## src/rtl/mem_bus_arbiter.sv

```systemverilog
// mem_bus_arbiter: shares the single main-memory block port between the icache
// and dcache, one block transfer at a time, round-robin on contention.
//
// state   | meaning
// IDLE    | no transfer in flight; arbitrate between pending requests
// GRANT_I | icache transfer issued to memory, waiting for it to finish
// GRANT_D | dcache transfer issued to memory, waiting for it to finish
// DONE_I  | icache transfer finished; I_BUSYWAIT released for one cycle
// DONE_D  | dcache transfer finished; D_BUSYWAIT released for one cycle
module mem_bus_arbiter #(
  parameter int ADDR_W = 6,
  parameter int DATA_W = 32
) (
  input  logic              CLK,
  input  logic              RESET,
  input  logic              I_READ,
  input  logic [ADDR_W-1:0] I_ADDRESS,
  output logic [DATA_W-1:0] I_READDATA,
  output logic              I_BUSYWAIT,
  input  logic              D_READ,
  input  logic              D_WRITE,
  input  logic [ADDR_W-1:0] D_ADDRESS,
  input  logic [DATA_W-1:0] D_WRITEDATA,
  output logic [DATA_W-1:0] D_READDATA,
  output logic              D_BUSYWAIT,
  output logic              MEM_READ,
  output logic              MEM_WRITE,
  output logic [ADDR_W-1:0] MEM_ADDRESS,
  output logic [DATA_W-1:0] MEM_WRITEDATA,
  input  logic [DATA_W-1:0] MEM_READDATA,
  input  logic              MEM_BUSYWAIT
);

  typedef enum logic [2:0] {IDLE, GRANT_I, GRANT_D, DONE_I, DONE_D} state_t;

  state_t            state_q, state_d;
  logic              last_d_q, last_d_d;   // 1: dcache was served last
  logic              started_q, started_d;
  logic              mem_read_q, mem_read_d;
  logic              mem_write_q, mem_write_d;
  logic [ADDR_W-1:0] mem_address_q, mem_address_d;
  logic [DATA_W-1:0] mem_writedata_q, mem_writedata_d;
  logic [DATA_W-1:0] i_readdata_q, i_readdata_d;
  logic [DATA_W-1:0] d_readdata_q, d_readdata_d;

  logic i_req, d_req, grant_d;

  assign i_req   = I_READ;
  assign d_req   = D_READ | D_WRITE;
  assign grant_d = d_req & (~i_req | ~last_d_q);

  always_comb begin
    state_d         = state_q;
    last_d_d        = last_d_q;
    started_d       = started_q;
    mem_read_d      = mem_read_q;
    mem_write_d     = mem_write_q;
    mem_address_d   = mem_address_q;
    mem_writedata_d = mem_writedata_q;
    i_readdata_d    = i_readdata_q;
    d_readdata_d    = d_readdata_q;
    unique case (state_q)
      IDLE: begin
        if (grant_d) begin
          state_d         = GRANT_D;
          mem_read_d      = ~D_WRITE;
          mem_write_d     = D_WRITE;
          mem_address_d   = D_ADDRESS;
          mem_writedata_d = D_WRITEDATA;
          started_d       = 1'b0;
        end else if (i_req) begin
          state_d       = GRANT_I;
          mem_read_d    = 1'b1;
          mem_write_d   = 1'b0;
          mem_address_d = I_ADDRESS;
          started_d     = 1'b0;
        end
      end
      GRANT_I, GRANT_D: begin
        // Completion needs busywait seen high first, then low.
        if (MEM_BUSYWAIT) begin
          started_d = 1'b1;
        end else if (started_q) begin
          mem_read_d  = 1'b0;
          mem_write_d = 1'b0;
          last_d_d    = (state_q == GRANT_D);
          if (state_q == GRANT_D) begin
            if (mem_read_q) d_readdata_d = MEM_READDATA;
            state_d = d_req ? DONE_D : IDLE;
          end else begin
            if (mem_read_q) i_readdata_d = MEM_READDATA;
            state_d = i_req ? DONE_I : IDLE;
          end
        end
      end
      default: state_d = IDLE;
    endcase
  end

  always_ff @(posedge CLK) begin
    if (RESET) begin
      state_q         <= IDLE;
      last_d_q        <= 1'b0;
      started_q       <= 1'b0;
      mem_read_q      <= 1'b0;
      mem_write_q     <= 1'b0;
      mem_address_q   <= '0;
      mem_writedata_q <= '0;
      i_readdata_q    <= '0;
      d_readdata_q    <= '0;
    end else begin
      state_q         <= state_d;
      last_d_q        <= last_d_d;
      started_q       <= started_d;
      mem_read_q      <= mem_read_d;
      mem_write_q     <= mem_write_d;
      mem_address_q   <= mem_address_d;
      mem_writedata_q <= mem_writedata_d;
      i_readdata_q    <= i_readdata_d;
      d_readdata_q    <= d_readdata_d;
    end
  end

  assign I_BUSYWAIT    = i_req & (state_q != DONE_I);
  assign D_BUSYWAIT    = d_req & (state_q != DONE_D);
  assign I_READDATA    = i_readdata_q;
  assign D_READDATA    = d_readdata_q;
  assign MEM_READ      = mem_read_q;
  assign MEM_WRITE     = mem_write_q;
  assign MEM_ADDRESS   = mem_address_q;
  assign MEM_WRITEDATA = mem_writedata_q;

endmodule

```

## config.mk

```make
export PLATFORM = asap7
export DESIGN_NAME = mem_bus_arbiter
export DESIGN_NICKNAME = d
export VERILOG_FILES = /design/src/rtl/mem_bus_arbiter.sv
export SDC_FILE = /design/constraint.sdc
export NUM_CORES = 1
export LEC_CHECK = 0
export BUFFER_PORTS_ARGS = -buffer_cell BUFx2_ASAP7_75t_R
export CAP_MARGIN = 10
export CELL_PAD_IN_SITES_DETAIL_PLACEMENT = 0
export CELL_PAD_IN_SITES_GLOBAL_PLACEMENT = 1
export CORE_MARGIN = 1.2
export CORE_UTILIZATION = 40
export CORNER = BC
export CTS_BUF_LIST = BUFx2_ASAP7_75t_R
export CTS_CLUSTER_DIAMETER = 50
export DETAILED_ROUTE_END_ITERATION = 12
export PLACE_DENSITY_LB_ADDON = 0.1
export SYNTH_ARGS = -nofsm -noshare
export SYNTH_HDL_FRONTEND = slang
export SYNTH_SLANG_ARGS = --single-unit
```

## constraint.sdc

```tcl
# times in ps, capacitances in fF
create_clock -name CLK -period 250 [get_ports CLK]
set_input_delay 25 -clock CLK [delete_from_list [all_inputs] [get_ports CLK]]
set_output_delay 25 -clock CLK [all_outputs]
set_load 2 [all_outputs]
```

==> results.md, run 1 <==
- Post-DR wirelength/cell: 1.74 um
- I/O Buffers: 187
- Min-Delay Path Class: input pin to flop
- Fill count: 887
- Hold slack final: 5.57 ps
- Grt M3 use: 14.2%
- Final HPWL DP: 1100 um
- Area grow syn2layout: 36.3%
- Sequential cell area fraction in the yosys report: 47.2%
- Mapped Nets: 599
- Busiest layer in global routing: M2
- Final setup vio count: 0
- Setup crit end: MEM_WRITEDATA[2]
- CTS Buf Count: 9
- Leakage: 56.0 nW
- Placed cell area: 80.9 sq um
- H-tree depth: 3
- Post-synth top area share: 47.2%
- DRC viols: 0
- # diodes: 0
- Total I/O pin count: 188
- Max Slew Vio Count: 0
- Die ar.: 236 sq um
- Power Total: 2.00 mW
- Startpoint Class: flop
- Run status: completed
- Max FO, Critical Path: 65
- Aggregate global routing overflow: 0
- Share of layout cells above drive strength 1: 57.4%
- Count leader, synth: OA211x2
- CP Depth: 4
- CTS Sinks: 109
- WP data required: 292 ps
- Clock tree buffer depth: 2
- Final WS setup: 26.5 ps
- Synth cell types: 28
- Antenna Nets Post-Route: 0
- Top delay family on crit path: flip-flops
- Core Rows: 47
- Worst r2r path cells: 4
- Gr usage total: 7.89%
- GPL Wtd Cong: 0.565
- Post-synth top flop: DFFHQNx1
- R2r setup slk: 27 ps
- Relative slew slack: 60.4%
- Die Ht: 15.4 um
- CP startpoint: state_q[1]
- Worst slew pin tran: 127 ps
- Power density over the cells: 21800 nW/um^2
- Number of max-cap violations: 0
- CTS tree: built
- Routed via count: 5589
- Fin area: 91.8 sq um
- Post-layout min period: 223 ps
- Critical path type: flop to flop
- Crit end category: flop
- Worst-path cell chain: NAND3x1 > AO211x2 > BUFx6f > OA211x2
- Clk root buf: BUFx2
- Reg2reg start: state_q[1]
- Initial DRC Count: 181
- Core Box Area: 164 sq um
- Hold depth: 3
- FF+latch count, synth: 109
- Worst Path Arrival: 265 ps
- Peak supply drop: 0.00803 V
- First-pass GRT wire length: 2390 um
- Initial core utilization: 41.1%
- Reg2reg end: MEM_WRITEDATA[2]
- Clock Latency Late Sink: 51 ps
- Unrepaired setup endpoints after global routing: false
- Cell Area, Synth: 67.4 sq um
- Synth area leader: DFFHQNx1
- Synth top area cells: DFFHQNx1 (47%), OA211x2 (19%), NAND2x1 (13%)
- Syn. warnings: 1
- M4 GRT Util: 3.27%
- Final Hold Viols: 0
- FFs w/ async S/R, synth: 0%
- Slowest stage delay, CP: 71 ps
- CP max-delay cell: DFFHQNx1
- Mapped Cells: 517
- Pre-CTS WS: 47.5 ps
- Final wirelength: 1600 um
- Mean Syn Cell Area: 0.130 sq um
- Vias in the first global route: 5053
- Fin nets: 905
- Final setup skew: 4.47 ps
- Period utilization: 89.4%
- Synth cell count leaders: OA211x2 (112), INVx1 (111), DFFHQNx1 (109)
- Die Wd: 15.4 um
- Drt pass-1 iters: 3
- Setup TNS Final: 0 ps
- GR Util M2: 18.0%
- Max Fclk: 4.47 GHz
- Worst Path Buf+Inv: 1
- Vias per cell: 6.06
- Clock slew at reported path FFs: 37 ps
- Largest net degree at the start of global routing: 66
[flip-flops by register name, indices dropped and copies added, names as in the netlist]
signal / cells
D_READDATA: 32
MEM_WRITEDATA: 32
I_READDATA: 32
started_q: 1
MEM_ADDRESS: 6
MEM_WRITE: 1
MEM_READ: 1
state_q: 3
last_d_q: 1
[worst register-to-register path: stages (launching register included)]
cell and delay, ps:
DFFHQNx1 71, NAND3x1 27, AO211x2 22, BUFx6f 23
OA211x2 72
[through the flow]
stage / std cells / utilization (%)
4_1_cts: 860 / 53.3
2_1_floorplan: 517 / -
5_1_grt: 922 / 56.1
3_5_place_dp: 771 / 49.4
6_report: 922 / 56.1
3_3_place_gp: 771 / 49.4
[layer usage]
layer	part of all wire [%]	wire, um	vias to the layer above
M1	-	-	2293
M6	0	0	0
M2	39	627	2849
M7	0	0	-
M3	45	720	331
M5	6.2	99	0
M4	9.7	156	116
[power by group]
| group | internal, mW | total (mW) | leakage, nW | switching (mW) |
|---|---|---|---|---|
| Clock | 0.0653 | 0.283 | 0.696 | 0.217 |
| Combinational | 0.414 | 0.800 | 37.6 | 0.387 |
| Sequential | 0.838 | 0.915 | 17.8 | 0.0766 |
| Total | 1.32 | 2.00 | 56.0 | 0.681 |
[area by class of cell]
cell class | instances | area, sq um | area share, %
Timing Repair Buffer | 331 | 24.4 | 26.6
Clock buffer | 10 | 0.729 | 0.794
Multi-Input combinational cell | 260 | 26.8 | 29.2
Clock inverter | 6 | 0.408 | 0.445
Tap cell | 94 | 2.74 | 2.98
Inverter | 112 | 4.93 | 5.37
Sequential cell | 109 | 31.8 | 34.6
[cell usage in the layout (no fill, tap or decap)]
cell type and instances:
AND2x2 2, AND3x1 3, AND4x1 2, AO211x2 1
AO21x1 14, AO32x1 2, AOI211x1 1, BUFx2 332
BUFx3 6, BUFx6f 3, DFFHQNx1 109, INVx1 110
INVx2 7, INVx6 1, NAND2x1 100, NAND3x1 1
NOR2x1 4, OA211x2 112, OA21x2 4, OA22x2 1
OAI21x1 2, OR2x2 2, OR3x1 4, OR4x1 1
OR4x2 1, OR5x2 1, XNOR2x2 1, XOR2x2 1
[worst min path at each step]
stage / slack, ps / from / endpoint
finish: 6 / MEM_READDATA[19] / I_READDATA[19]
global route: 0.4 / MEM_READDATA[25] / I_READDATA[25]
CTS: 0.08 / D_WRITEDATA[28] / MEM_WRITEDATA[28]
detailed placement: 38 / RESET / state_q[1]
global placement: 39 / RESET / state_q[1]
floorplan: 20 / RESET / state_q[1]
[timing repair]
| item | 4_1_cts | 5_1_grt |
|---|---|---|
| gates resized for setup | 0 | 0 |
| hold endpoints to repair | 98 | 86 |
| setup buffers | 0 | 0 |
| hold buffers | 73 | 62 |
[cells by family (layout without fill, tap and decap cells)]
| group | count (synthesis) | after routing | share of synthesized area (%) |
|---|---|---|---|
| XOR/XNOR | 2 | 2 | 0.476 |
| AO/OA/AOI/OAI | 137 | 137 | 23.3 |
| AND/OR/NAND/NOR | 121 | 121 | 16.0 |
| flip-flops | 109 | 109 | 47.2 |
| buffers and inverters | 148 | 459 | 13.1 |
Power figures use the tool's default switching activity.
==> run 2: changes to the inputs <==
- clock period: 250 -> 255 ps (I/O delays scaled with it)
==> results.md, run 2 (same netlist as run 1, synthesis figures left out) <==
- Run status: completed (unchanged)
- Highest-count cells in the layout ignoring fill and taps: BUFx2 (328), OA211x2 (112), INVx1 (110) (was BUFx2 (332), OA211x2 (112), INVx1 (110))
- Fin nets: 900 (was 905)
- Core Box Area: 164 sq um (unchanged)
- Unrepaired setup endpoints after global routing: false (unchanged)
- Comb power frac: 39.7% (was 40.1%)
- Final wirelength: 1620 um (was 1600 um)
- Relative slew slack: 64.9% (was 60.4%)
- Vias in the first global route: 5352 (was 5053)
- Final setup vio count: 0 (unchanged)
- Post-cts sizing count: 0 (unchanged)
- Setup TNS Final: 0 ps (unchanged)
- DRT M2 WL: 644 um (was 627 um)
- Number of max-cap violations: 0 (unchanged)
- Antenna Nets Post-Route: 0 (unchanged)
- Initial core utilization: 41.1% (unchanged)
- Worst Path Arrival: 196 ps (was 265 ps)
- Register area: 31.8 sq um (unchanged)
- First-pass GRT wire length: 2460 um (was 2390 um)
- Min-Delay Path Class: input pin to flop (unchanged)
- Int Pwr: 1.29 mW (was 1.32 mW)
- Clock power frac: 14.8% (was 14.2%)
- M3 wire length: 741 um (was 720 um)
- CTS Buf Count: 9 (unchanged)
- Peak supply drop: 0.00773 V (was 0.00803 V)
- GPL Wtd Cong: 0.572 (was 0.565)
- Area grow syn2layout: 36.1% (was 36.3%)
- Die ar.: 236 sq um (unchanged)
- Initial DRC Count: 127 (was 181)
- Vias per cell: 6.09 (was 6.06)
- # diodes: 0 (unchanged)
- Crit end category: output port (was flop)
- Sw Pwr: 680 uW (was 681 uW)
- Post-layout min period: 221 ps
- Final WS setup: 33.8 ps (was 26.5 ps)
- Max FO, Critical Path: 10 (was 65)
- Final Hold Viols: 0 (unchanged)
- Period utilization: 86.8%
- Clock tree buffer depth: 2 (unchanged)
- Routed via count: 5584 (was 5589)
- Area of the multi-input gates: 26.8 sq um (unchanged)
- WP data required: 230 ps (was 292 ps)
- Largest net degree at the start of global routing: 66 (unchanged)
- Core Rows: 47 (unchanged)
- H-tree depth: 3 (unchanged)
- Pre-CTS WS: 44.7 ps (was 47.5 ps)
- Drt pass-1 iters: 4 (was 3)
- Leakage: 55.9 nW (was 56.0 nW)
- Share of layout cells above drive strength 1: 57.1% (was 57.4%)
- Post-DR wirelength/cell: 1.76 um (was 1.74 um)
- DRC viols: 0 (unchanged)
- Top Metal Used: M5 (unchanged)
- Worst slew pin tran: 112 ps (was 127 ps)
- Fill count: 917 (was 887)
- Aggregate global routing overflow: 0 (unchanged)
- Seq pwr share: 45.5% (was 45.8%)
- Max Fclk: 4.52 GHz
- Startpoint Class: flop (unchanged)
- Die Wd: 15.4 um (unchanged)
- Die Ht: 15.4 um (unchanged)
- Most common cell after layout, fill and taps aside: BUFx2 (unchanged)
- Critical path type: flop to output port (was flop to flop)
- CTS Sinks: 109 (unchanged)
- Power density over the cells: 21500 nW/um^2 (was 21800 nW/um^2)
- Power Total: 1.97 mW (was 2.00 mW)
- Final HPWL DP: 1120 um (was 1100 um)
- Gr usage total: 8.13% (was 7.89%)
- Clk root buf: BUFx2 (unchanged)
- Sw Ratio: 34.4% (was 34.1%)
- Clock slew at reported path FFs: 37 ps (about the same)
- CTS tree: built (unchanged)
- Clock Latency Late Sink: 52 ps (was 51 ps)
- M4 routed wirelength: 139 um (was 156 um)
- I/O Buffers: 187 (unchanged)
- Final setup skew: 4.93 ps (was 4.47 ps)
- Total I/O pin count: 188 (unchanged)
- Max Slew Vio Count: 0 (unchanged)
[run 2: cell types whose count changed in the layout (fill, tap and decap cells not counted)]
cell	previous run	this run
INVx3	0	1
INVx2	7	4
BUFx6f	3	5
INVx4	0	2
BUFx2	332	328
BUFx3	6	3
[run 2: worst max-delay path, stage by stage (launching register included)]
cell	delay (ps)
DFFHQNx1	69
INVx2	19
OR3x1	24
AND2x2	15
BUFx2	15
[run 2: area by class of cell]
class | count | area share, %
well taps | 94 | 2.99
flip-flops and latches | 109 | 34.7
clock buffers | 10 | 0.795
clock inverters | 6 | 0.525
repair buffers | 326 | 26.4
inverters | 112 | 5.38
multi-input cells | 260 | 29.3
[run 2: stage by stage]
stage | hold slack, ps | area (sq um) | utilization [%] | std cells
2_1_floorplan | 20.8 | 67.4 | - | 517
3_3_place_gp | 38.9 | 80.9 | 49.4 | 770
3_5_place_dp | 38.8 | 80.9 | 49.4 | 770
4_1_cts | 0.0280 | 88.8 | 54.2 | 878
5_1_grt | 0.0314 | 91.6 | 56.0 | 917
6_report | 3.95 | 91.6 | 56.0 | 917
[run 2: timing repair]
action,CTS,global route
setup endpoints to repair,0,0
setup buffers,0,0
hold buffers,92,39
endpoints found under the hold margin,98,53
[run 2: power groups by stage]
stage / Clock, mW / Combinational (mW) / Sequential [mW]
after global placement: 0 / 0.726 / 0.922
after detailed placement: 0 / 0.730 / 0.923
after CTS: 0.297 / 0.765 / 0.898
final: 0.292 / 0.784 / 0.898
after global routing: 0.315 / 0.819 / 0.905
after floorplan: 0 / 0.597 / 0.909
[run 2: worst paths after layout]
path	from	to	cells past startpoint	slack [ps]
worst max-delay path	state_q[2]	I_BUSYWAIT	4	34
worst min-delay path	RESET	state_q[1]	4	4
worst max register to register	state_q[2]	D_READDATA[14]	5	37
worst min register to register	MEM_WRITE	MEM_WRITE	2	51
[run 2: layer usage]
metal | up-vias | track usage (%)
M1 | 2283 | -
M2 | 2868 | 17.9
M3 | 321 | 15.4
M4 | 112 | 2.90
M5 | 0 | 3.61
M6 | 0 | 0
M7 | - | 0
==> run 3: changes to the inputs <==
- CORE_MARGIN: 1.2 -> default
- REMOVE_ABC_BUFFERS: default -> 1
==> results.md, run 3 (same netlist as run 1, synthesis figures left out) <==
- M3 wire length: 698 um (was 741 um)
- GPL Wtd Cong: 0.546 (was 0.572)
- Leakage: 56.0 nW (was 55.9 nW)
- Unrepaired setup endpoints after global routing: false (unchanged)
- Core Box Area: 164 sq um (unchanged)
- CTS Sinks: 109 (unchanged)
- Min-Delay Path Class: input pin to flop (unchanged)
- Post-CTS Repair Setup Buffers: 0 (unchanged)
- Final setup skew: 6.00 ps (was 4.93 ps)
- Post-cts sizing count: 0 (unchanged)
- CTS tree: built (unchanged)
- Die Ht: 15.0 um (was 15.4 um)
- Period utilization: 89.2% (was 86.8%)
- Hold_buf cts: 105 (was 92)
- DRC viols: 0 (unchanged)
- Fill count: 887 (was 917)
- Clock tree buffer depth: 2 (unchanged)
- Highest-count cells in the layout ignoring fill and taps: BUFx2 (333), OA211x2 (112), INVx1 (110) (was BUFx2 (328), OA211x2 (112), INVx1 (110))
- Fin nets: 905 (was 900)
- Vias in the first global route: 5229 (was 5352)
- Share of layout cells above drive strength 1: 57.4% (was 57.1%)
- Clk root buf: BUFx2 (unchanged)
- Most common cell after layout, fill and taps aside: BUFx2 (unchanged)
- First-pass GRT wire length: 2430 um (was 2460 um)
- Number of max-cap violations: 0 (unchanged)
- Register area: 31.8 sq um (unchanged)
- Clock Latency Late Sink: 53 ps (was 52 ps)
- Relative slew slack: 71.7% (was 64.9%)
- Top delay family on crit path: flip-flops (unchanged)
- CP max-delay cell: DFFHQNx1 (unchanged)
- Final HPWL DP: 1080 um (was 1120 um)
- Initial DRC Count: 225 (was 127)
- Worst Path Buf+Inv: 2 (unchanged)
- Core Rows: 47 (unchanged)
- Worst slew pin tran: 90.5 ps (was 112 ps)
- Power Total: 1.99 mW (was 1.97 mW)
- Drt pass-1 iters: 4 (unchanged)
- Final Hold Viols: 0 (unchanged)
- Max FO, Critical Path: 64 (was 10)
- Max Fclk: 4.40 GHz (was 4.52 GHz)
- Grt M3 use: 15.0% (was 15.4%)
- Startpoint Class: flop (unchanged)
- Final setup vio count: 0 (unchanged)
- M4 routed wirelength: 124 um (was 139 um)
- Die Wd: 15.0 um (was 15.4 um)
- Busiest layer in global routing: M2 (unchanged)
- Post-layout min period: 228 ps (was 221 ps)
- H-tree depth: 3 (unchanged)
- Setup TNS Final: 0 ps (unchanged)
- Max Slew Vio Count: 0 (unchanged)
- Die ar.: 224 sq um (was 236 sq um)
- CTS Buf Count: 9 (unchanged)
- Fin area: 92.4 sq um (was 91.6 sq um)
- Area of the multi-input gates: 26.8 sq um (unchanged)
- Critical path type: flop to flop (was flop to output port)
- Gr usage total: 8.26% (was 8.13%)
- M4 GRT Util: 2.71% (was 2.90%)
- GR Util M2: 18.8% (was 17.9%)
- Antenna Nets Post-Route: 0 (unchanged)
- Placed cell area: 80.8 sq um (was 80.9 sq um)
- Total I/O pin count: 188 (unchanged)
- Worst Path Arrival: 269 ps (was 196 ps)
- Initial core utilization: 41.1% (unchanged)
- Largest net degree at the start of global routing: 65 (was 66)
- Aggregate global routing overflow: 0 (unchanged)
- I/O Buffers: 187 (unchanged)
- Routed via count: 5637 (was 5584)
- Slowest stage delay, CP: 70 ps (was 69 ps)
- Run status: completed (unchanged)
- Final wirelength: 1570 um (was 1620 um)
- Vias per cell: 6.11 (was 6.09)
- Worst-path cell chain: INVx2 > OR5x2 > BUFx6f > NAND2x1 > OA211x2 (was INVx2 > OR3x1 > AND2x2 > BUFx2)
- Power density over the cells: 21500 nW/um^2 (about the same)
- DRT M2 WL: 636 um (was 644 um)
- WP data required: 296 ps (was 230 ps)
- Crit end category: flop (was output port)
- Peak supply drop: 0.00683 V (was 0.00773 V)
- # diodes: 0 (unchanged)
- Post-DR wirelength/cell: 1.70 um (was 1.76 um)
- Area grow syn2layout: 37.1% (was 36.1%)
- Clock slew at reported path FFs: 39 ps (was 37 ps)
==> run 3: area by class of cell <==
type	instances	share of cell area (%)
clock buffer	10	0.789
clock inverter	6	1.04
inverter	112	5.33
multi-input combinational	260	29.0
sequential	109	34.4
tap	94	2.97
timing repair buffer	331	26.4
==> run 3: power by group <==
| part | switching (mW) | internal, mW | total (mW) |
|---|---|---|---|
| logic | 0.384 | 0.403 | 0.787 |
| registers | 0.0748 | 0.822 | 0.897 |
| clock network | 0.230 | 0.0731 | 0.303 |
==> run 3: per-layer routing <==
layer  vias to the layer above  part of all wire, %
M1                        2293                    -
M5                           2                  7.0
M7                           -                    0
M2                        2900                   41
M6                           0                    0
M3                         327                   44
M4                         115                  7.9
==> run 3: metrics by stage <==
stage / setup slack [ps] / util [%] / instances / hold WS, ps
after detailed placement: 41.5 / 49.3 / 770 / 37.4
after CTS: 30.7 / 55.0 / 891 / 0.0649
after floorplan: -58.2 / - / 481 / 20.8
after global placement: 44.6 / 49.3 / 770 / 37.9
after global routing: 22.2 / 56.4 / 922 / -0.525
final: 27.5 / 56.4 / 922 / 5.38
==> run 3: final timing paths <==
path / start / endpoint / slack, ps / cells after the start
worst max-delay path: state_q[2] / D_READDATA[14] / 27 / 5
worst min-delay path: MEM_READDATA[20] / D_READDATA[20] / 5 / 3
worst max register to register: state_q[2] / D_READDATA[14] / 27 / 5
worst min register to register: MEM_WRITE / MEM_WRITE / 48 / 2
==> run 3: tightest hold or removal path: stages <==
cell and delay (ps):
BUFx2 11, BUFx2 13, OA211x2 21
